File: src/rtl/pkt_pack_64to128.sv
// rtl/pkt_pack_64to128.sv - 64-bit to 128-bit Avalon-ST packet packer
//
// Packs pairs of 64-bit input beats into 128-bit output beats. The first
// beat of a pair lands in [127:64]. Odd-length packets finish with a
// zero-padded lower half and an out_empty that counts the padding.
//
// Ports:
//   clock, reset                 rising-edge clock, synchronous active-high reset
//   in_data/valid/ready          64-bit input beat and handshake
//   in_sop/eop/empty             input framing; in_empty counts unused LSB bytes
//   out_data/valid/ready         128-bit output beat and handshake
//   out_sop/eop/empty            output framing; out_empty is 0..15
//   pkt_count                    packets emitted (eop beats transferred), wraps
//   drop_count                   orphan beats discarded, wraps
//   err_sop, err_orphan          sticky protocol-error flags, cleared by reset only
module pkt_pack_64to128 #(
  parameter int COUNT_W = 32
) (
  input  logic               clock,
  input  logic               reset,
  input  logic [63:0]        in_data,
  input  logic               in_valid,
  output logic               in_ready,
  input  logic               in_sop,
  input  logic               in_eop,
  input  logic [2:0]         in_empty,
  output logic [127:0]       out_data,
  output logic               out_valid,
  input  logic               out_ready,
  output logic               out_sop,
  output logic               out_eop,
  output logic [3:0]         out_empty,
  output logic [COUNT_W-1:0] pkt_count,
  output logic [COUNT_W-1:0] drop_count,
  output logic               err_sop,
  output logic               err_orphan
);

  localparam logic [0:0] ST_EMPTY = 1'b0;
  localparam logic [0:0] ST_HALF  = 1'b1;

  logic [0:0]   state;
  logic [63:0]  pend_data;
  logic         pend_sop;
  logic         in_pkt;

  logic         accept;
  logic         orphan;
  logic         restart;
  logic         use_half;
  logic         load;
  logic [127:0] load_data;
  logic         load_sop;
  logic         load_eop;
  logic [3:0]   load_empty;

  // The single output register is the only buffering: a new beat may be
  // taken whenever that register is free or is being emptied this cycle.
  assign in_ready = !out_valid || out_ready;
  assign accept   = in_valid && in_ready;
  assign orphan   = accept && !in_sop && !in_pkt;
  assign restart  = accept && in_sop && in_pkt;
  // A sop beat always starts fresh, so any pending half is abandoned.
  assign use_half = (state == ST_HALF) && !in_sop;

  always_comb begin
    load       = 1'b0;
    load_data  = '0;
    load_sop   = 1'b0;
    load_eop   = 1'b0;
    load_empty = '0;
    if (accept && !orphan) begin
      if (use_half) begin
        load       = 1'b1;
        load_data  = {pend_data, in_data};
        load_sop   = pend_sop;
        load_eop   = in_eop;
        load_empty = in_eop ? {1'b0, in_empty} : 4'd0;
      end else if (in_eop) begin
        // Lone eop beat: the missing lower half is 8 more unused bytes.
        load       = 1'b1;
        load_data  = {in_data, 64'h0};
        load_sop   = in_sop;
        load_eop   = 1'b1;
        load_empty = 4'd8 + {1'b0, in_empty};
      end
    end
  end

  always_ff @(posedge clock) begin
    if (reset) begin
      state      <= ST_EMPTY;
      pend_data  <= '0;
      pend_sop   <= 1'b0;
      in_pkt     <= 1'b0;
      out_valid  <= 1'b0;
      out_data   <= '0;
      out_sop    <= 1'b0;
      out_eop    <= 1'b0;
      out_empty  <= '0;
      pkt_count  <= '0;
      drop_count <= '0;
      err_sop    <= 1'b0;
      err_orphan <= 1'b0;
    end else begin
      if (accept && !orphan) begin
        if (use_half) begin
          state <= ST_EMPTY;
        end else if (!in_eop) begin
          state     <= ST_HALF;
          pend_data <= in_data;
          pend_sop  <= in_sop;
        end else begin
          state <= ST_EMPTY;
        end
        // Accepted non-orphan beats are either a sop or inside a packet.
        in_pkt <= !in_eop;
      end

      if (orphan) begin
        drop_count <= drop_count + 1'b1;
        err_orphan <= 1'b1;
      end

      if (restart) begin
        err_sop <= 1'b1;
      end

      if (load) begin
        out_valid <= 1'b1;
        out_data  <= load_data;
        out_sop   <= load_sop;
        out_eop   <= load_eop;
        out_empty <= load_empty;
      end else if (out_ready) begin
        out_valid <= 1'b0;
      end

      if (out_valid && out_ready && out_eop) begin
        pkt_count <= pkt_count + 1'b1;
      end
    end
  end

endmodule
File: config.mk
export PLATFORM = ihp-sg13g2
export DESIGN_NAME = pkt_pack_64to128
export DESIGN_NICKNAME = d
export VERILOG_FILES = /design/src/rtl/pkt_pack_64to128.sv
export SDC_FILE = /design/constraint.sdc
export NUM_CORES = 1
export LEC_CHECK = 0
export BUFFER_PORTS_ARGS = -buffer_cell sg13g2_buf_2
export CORE_AREA = 25 25 222 225
export CTS_BUF_LIST = sg13g2_buf_8
export DETAILED_ROUTE_END_ITERATION = 6
export DIE_AREA = 0 0 247 250
export GPL_ROUTABILITY_DRIVEN = 0
export PLACE_DENSITY = 0.83
export SLEW_MARGIN = 20
export SYNTH_ARGS = -nofsm -noshare
export SYNTH_HDL_FRONTEND = slang
export SYNTH_SLANG_ARGS = --single-unit
File: constraint.sdc
create_clock -name clock -period 1.6 [get_ports clock]
set_clock_uncertainty 0.15 [all_clocks]
set_input_delay 0.32 -clock clock [delete_from_list [all_inputs] [get_ports clock]]
set_output_delay 0.32 -clock clock [all_outputs]
set_load 0.02 [all_outputs]
==> results.toml, run 1 <==
[floorplanning]
io_pins = 275
die_w_um = 247
rows = 52
dieArea_mm2 = 0.0618
tapCellCount = 0
die_y_um = 250
coreArea_mm2 = 0.0386
start_util = 0.553

[power_and_ir_drop]
combPwrFrac = 0.048
p_switching_mw = 2.16
p_int_mw = 11.7
power_frac_clock = 0.283
p_leak_nw = 824
switching_share = 0.156
vdd_ir_drop_max_v = 0.00906
p_per_area_mw_per_mm2 = 493
power_frac_seq = 0.668

[detailed_routing]
dr.pass1.iters = 5
via_count = 10200
routed_wl_um = 49400
antenna_left = 0
first_iter_violations = 610
drc = 0
wl_per_cell_um = 26.6
viasPerCell = 5.52

[flow_run]
maxCapViolations = 0

[final_layout]
final_layout_size_suffix_gt1_frac = 0.231
final_cell_mix = "314 x buf_2, 268 x dfrbpq_1, 268 x tiehi, 152 x nand2_1, 134 x nor2_1"
layout_commonest_cell = "buf_2"
fin_util = 0.731
fill_cells = 1733
diodes = 0
final_cells = 1857
areaGrowthSynthToFinish_pct = 32.1
fin_nets = 1925

[worst_hold_path]
min_path_cells = 3
hold_end = "pend_data[10]$_SDFFE_PP0P_"
min_from = "in_data[10]"
hold_class = "input port to register"

[logic_synthesis]
avgSynthCellArea_um2 = 18.1
ys_seq_elements = 268
yosysSeqAreaShare = 0.615
ys.flop_type = "dfrbpq_1"
ys_types = 33
syn_area_mm2 = 0.0213
yosysWarnings = 1
netlist_instances = 1178

[grt]
grt_first_pass_wirelength_um = 74600
antenna_found_initial = 0
gr-total-overflow = 0
grt_pass1_vias = 10500
grt_max_degree = 9
grtUsageTotal = 0.103

[sta]
setup_viol = 0
maxSlewViolCount = 0
min_period_ns = 1.50
tightest_slew_ns = 0.267
timing.fmax_mhz = 668
whs_ns = 0.0799
fanout_violations = 0
relSlewSlack = 0.894
final.period_utilization = 0.935
worst_slack_ns = 0.103
hold_viol = 0

[worst_setup_path]
crit_cells = 9
reg2reg_slack_ns = 0.10
crit_type = "register to register"
crit_arrival_ns = 1.48
cp-end-kind = "register"
path_max_fanout = 8
path_buf_inv = 4
cp_slowest_cell = "dfrbpq_1"
cp.required_ns = 1.59
rr_startpoint = "out_valid$_SDFFE_PP0P_"
startpoint_type = "register"
crit_path_frequent_cell = "buf_2"
critical_path.cell_chain = "nor2b_2 -> inv_2 -> and4_2 -> nor2b_1 -> buf_8 -> buf_2 -> buf_2 -> a22oi_1 -> o21ai_1"
r2r-end = "out_data[93]$_SDFFE_PP0P_"
slowest_delay_ns = 0.21
r2r_cells = 9
crit_family = "simple AND/OR/NAND/NOR gates"

[clock_network]
cts_tree = "done"
clk_latency_ns = 0.28
root_buffer = "buf_8"
cts.sinks = 268
clock_path_buffers = 3
clkTransAtPathRegs_ns = 0.03
ctsHtreeMaxLevel = 3
cts_buffers = 43

[run_status]
status = "finished clean"

[place]
post-place-ws_ns = -0.322
hpwl_um = 40000
io_buffers = 274
dp_cells = 1805
## cell families (layout without fill, tap and decap cells)
kind of cell | Yosys count | after routing | share of synthesized area
compound gates | 288 | 288 | 0.134
xor+xnor | 55 | 55 | 0.0374
buf+inv | 168 | 580 | 0.0578
flops | 268 | 268 | 0.615
other cells | 1 | 268 | 0.000340
simple gates | 398 | 398 | 0.156
## per-layer routing
layer   wire, µm  GRT usage  up-vias
Metal4      1570    0.00169        2
Metal3     20400      0.152      251
Metal5         5          0        -
Metal2     27500      0.272     4656
Metal1         -          -     5337
## timing repair
action | in CTS | in global routing
setup buffers | 0 | 2
resized for setup | 7 | 21
hold buffers | 0 | 0
endpoints found under the setup margin | 91 | 83
pin swaps | 0 | 1
## sequential cells by signal, indices dropped and copies added (netlist names)
register	count
out_valid	1
pend_data	64
out_data	128
out_eop	1
out_empty	4
err_sop	1
pend_sop	1
drop_count	32
state	1
pkt_count	32
err_orphan	1
out_sop	1
in_pkt	1
## layout make-up
cell class | instances | area [µm²] | share of cell area
tie cells | 268 | 1950 | 0.0690
clock inverters | 1 | 10.9 | 0.000386
flip-flops and latches | 268 | 13100 | 0.466
clock buffers | 49 | 1160 | 0.0410
multi-input cells | 741 | 7010 | 0.248
inverters | 77 | 421 | 0.0149
repair buffers | 453 | 4530 | 0.161
## synth_stat cells (3+ instances only)
library cell	n	area, µm²
nor4_1	5	54.4
and3_1	3	38.1
o21ai_1	74	671
a22oi_1	132	1430
dfrbpq_1	268	13100
nand4_1	29	316
and4_1	6	87.1
nor4_2	4	87.1
nor2b_1	3	27.2
inv_1	76	414
nor3_1	10	90.7
and2_1	12	109
buf_2	43	390
a21oi_1	81	735
buf_1	39	283
buf_4	8	116
nand2_1	152	1100
xor2_1	35	508
nor2_1	134	973
or3_1	9	114
nand3_1	19	172
xnor2_1	20	290
## through the flow
stage                     area, µm²  power (mW)  setup TNS, ns
after floorplan               23300        9.69              0
after global placement        26800        10.0          -6.08
after detailed placement      26800        10.0         -23.74
after CTS                     28000        13.9              0
after global routing          28200        14.3       -0.00754
final                         28200        13.9              0
## tightest hold or removal path: stages
cell,delay (ns)
buf_2,0.07
nand2_1,0.03
a21oi_1,0.05
## worst max path at each step
stage	startpoint	end	slack [ns]
2_1_floorplan	out_ready	out_data[100]$_SDFFE_PP0P_	0.10
3_3_place_gp	in_sop	out_data[95]$_SDFFE_PP0P_	-0.16
3_5_place_dp	out_ready	out_data[5]$_SDFFE_PP0P_	-0.32
4_1_cts	out_valid$_SDFFE_PP0P_	out_data[93]$_SDFFE_PP0P_	0.02
5_1_grt	in_pkt$_SDFFE_PP0P_	out_data[72]$_SDFFE_PP0P_	-0.005
6_report	out_valid$_SDFFE_PP0P_	out_data[93]$_SDFFE_PP0P_	0.10
## power by group through the flow
stage | Clock [mW] | Combinational [mW] | Sequential [mW]
finish | 3.94 | 0.672 | 9.29
global route | 4.22 | 0.745 | 9.29
CTS | 3.98 | 0.647 | 9.29
detailed placement | 0 | 0.640 | 9.38
global placement | 0 | 0.625 | 9.38
floorplan | 0 | 0.282 | 9.41
(Power assumes the default switching activity.)
==> inputs of run 2 (changes only) <==
--- a/config.mk
+++ b/config.mk
@@ -5,13 +5,14 @@
 export SDC_FILE = /design/constraint.sdc
 export NUM_CORES = 1
 export LEC_CHECK = 0
+export ABC_AREA = 1
 export BUFFER_PORTS_ARGS = -buffer_cell sg13g2_buf_2
-export CORE_AREA = 25 25 222 225
+export CORE_AREA = 25 25 221 224
 export CTS_BUF_LIST = sg13g2_buf_8
 export DETAILED_ROUTE_END_ITERATION = 6
-export DIE_AREA = 0 0 247 250
+export DIE_AREA = 0 0 246 249
 export GPL_ROUTABILITY_DRIVEN = 0
-export PLACE_DENSITY = 0.83
+export PLACE_DENSITY = 0.82
 export SLEW_MARGIN = 20
 export SYNTH_ARGS = -nofsm -noshare
 export SYNTH_HDL_FRONTEND = slang
==> run 2 against run 1 <==
Compared with the run above:
- register-to-register slack worse by 0.40 ns
- non-clock buffer count rose by 117
- critical path depth is 3 higher
- synthesized cell count up 1.2%
- highest routed layer unchanged
- first-iteration DRC count up 57%
- area after synthesis is 2.0% lower
- sequential power up 1%
- sequential share of layout area down 1.5 points
- routed wire length grew 7.9%
- the flow now finishes with violations (setup timing)
- die area decreased by 0.80%
==> results.toml, run 2 <==
[sta]
rsz0062_at_grt = "true"
setup_viol = 23
tightest_slew_ns = 0.242
final.period_utilization = 1.19
fanout_violations = 0
min_period_ns = 1.90
hold_viol = 0
timing.fmax_mhz = 527
final.setup.tns_ns = -3.83
maxSlewViolCount = 0
relSlewSlack = 0.903
worst_slack_ns = -0.299

[floorplanning]
io_pins = 275
dieArea_mm2 = 0.0613
coreArea_mm2 = 0.0384
start_util = 0.545
die_y_um = 249
die_w_um = 246
tapCellCount = 0
rows = 52

[final_layout]
layout_commonest_cell = "buf_2"
final_layout_size_suffix_gt1_frac = 0.251
largest_register_ff_count = 128
seq_area_mm2 = 0.0131
diodes = 0
largestRegisters = "out_data: 128 flops, pend_data: 64 flops"
areaGrowthSynthToFinish_pct = 39.4
final_cells = 1990
fill_cells = 1571
fin_nets = 2058
multi_input_area_mm2 = 0.00668
final_cell_mix = "309 x buf_2, 268 x tiehi, 264 x dfrbpq_1, 203 x buf_1, 145 x a21oi_1"
regMostFlops = "out_data"

[worst_setup_path]
startpoint_type = "register"
critical_path.cell_chain = "nand2_2 -> nor3_2 -> nand4_1 -> buf_2 -> nor3_2 -> nand3_1 -> nor3_2 -> nand3_1 -> nor3_2 -> buf_1 -> a21oi_2 -> nor2_1"
cp_slowest_cell = "nor3_2"
path_max_fanout = 5
slowest_delay_ns = 0.22
startpoint = "out_valid$_SDFFE_PP0P_"
path_buf_inv = 2
crit_path_frequent_cell = "nor3_2"
crit_type = "register to register"
cp.required_ns = 1.61
rr_startpoint = "out_valid$_SDFFE_PP0P_"
cp-end-kind = "register"
crit_family = "simple AND/OR/NAND/NOR gates"
crit_arrival_ns = 1.91

[power_and_ir_drop]
power_frac_clock = 0.277
switching_share = 0.160
power_frac_seq = 0.663
p_per_area_mw_per_mm2 = 485
combPwrFrac = 0.060
p_int_mw = 11.9
p_switching_mw = 2.26
p_leak_nw = 786
finalPower_mw = 14.1
vdd_ir_drop_max_v = 0.0111

[grt]
grt_first_pass_wirelength_um = 78700
antenna_found_initial = 0
grt_pass1_vias = 11100
gr-total-overflow = 0
grtUsageTotal = 0.109
grt_max_degree = 9

[detailed_routing]
first_iter_violations = 958
drc = 0
antenna_left = 0
dr.pass1.iters = 5
wl_metal4_um = 2870
wl_metal3_um = 22100
wl_per_cell_um = 26.8
wl_metal2_um = 28300
via_count = 11300
routed_wl_um = 53300
viasPerCell = 5.66

[clock_network]
root_buffer = "buf_8"
cts.sinks = 268
cts_buffers = 43
clk_latency_ns = 0.28
cts_tree = "done"
ctsHtreeMaxLevel = 3
cts_hold_buf = 0
clkTransAtPathRegs_ns = 0.03
clock_path_buffers = 3

[run_status]
violations = "setup timing"
status = "finished with violations"

[logic_synthesis]
avgSynthCellArea_um2 = 17.5
ys.flop_type = "dfrbpq_1"
yosysWarnings = 1
yosysMostFrequentCell = "dfrbpq_1"
ys_seq_elements = 268
synthTopCellsByCount = "268 x dfrbpq_1, 151 x a21oi_1, 140 x nor2_1"
synth_top_cell_by_area = "dfrbpq_1"
netlist_instances = 1192
synth_top_area_frac = 0.628
yosysSeqAreaShare = 0.628
ys_types = 25
syn_area_mm2 = 0.0209
netlist_top_cells_area = "dfrbpq_1 63%, a22oi_1 6.9%, a21oi_1 6.6%"

[place]
dp_cells = 1892
hpwl_um = 40900
io_buffers = 274
post-place-ws_ns = -0.441

[flow_run]
maxCapViolations = 0

[worst_hold_path]
min_from = "in_empty[0]"
hold_class = "input port to register"
## run 2: kinds of logic after synthesis
family / share of synthesized area
flip-flops: 0.628
AND/OR/NAND/NOR: 0.143
AO/OA/AOI/OAI: 0.164
buffers and inverters: 0.0645
other: 0.000347
## run 2: cell type report
class	instances	area share
flip-flops and latches	268	0.451
repair buffers	570	0.188
clock buffers	49	0.0397
clock inverters	1	0.000373
tie cells	268	0.0667
multi-input cells	706	0.229
inverters	128	0.0253
## run 2: tightest hold or removal path: stages
cell	delay (ns)
buf_2	0.06
a22oi_1	0.07
nor2_1	0.04
## run 2: stage by stage
stage,utilization,hold slack (ns),instance area (µm²)
after floorplan,-,0.117,22900
after global placement,0.707,0.126,27200
after detailed placement,0.708,0.129,27200
after CTS,0.750,0.0620,28800
after global routing,0.759,0.0561,29100
final,0.759,0.0939,29100
## run 2: final timing paths
check | end | cells after the start | slack (ns)
max | pkt_count[20]$_SDFFE_PP0P_ | 12 | -0.30
min | out_empty[0]$_SDFFE_PP0P_ | 3 | 0.09
max reg2reg | pkt_count[20]$_SDFFE_PP0P_ | 12 | -0.30
min reg2reg | pend_data[58]$_SDFFE_PP0P_ | 2 | 0.14
## run 2: power by group through the flow
stage	logic (mW)	registers [mW]	clock network, mW
final	0.846	9.38	3.92
after global routing	0.937	9.39	4.17
after CTS	0.823	9.38	3.94
after detailed placement	0.804	9.47	0
after global placement	0.784	9.46	0
after floorplan	0.341	9.50	0
## run 2: layer usage
metal	GRT usage	part of all wire	vias up
Metal5	0	0.00067	-
Metal4	0.00318	0.054	5
Metal3	0.163	0.41	440
Metal2	0.282	0.53	5159
Metal1	-	-	5656
## run 2: what timing repair did
action,4_1_cts,5_1_grt
setup endpoints to repair,127,235
setup buffers,43,26
pin swaps,15,32
resized for setup,48,55
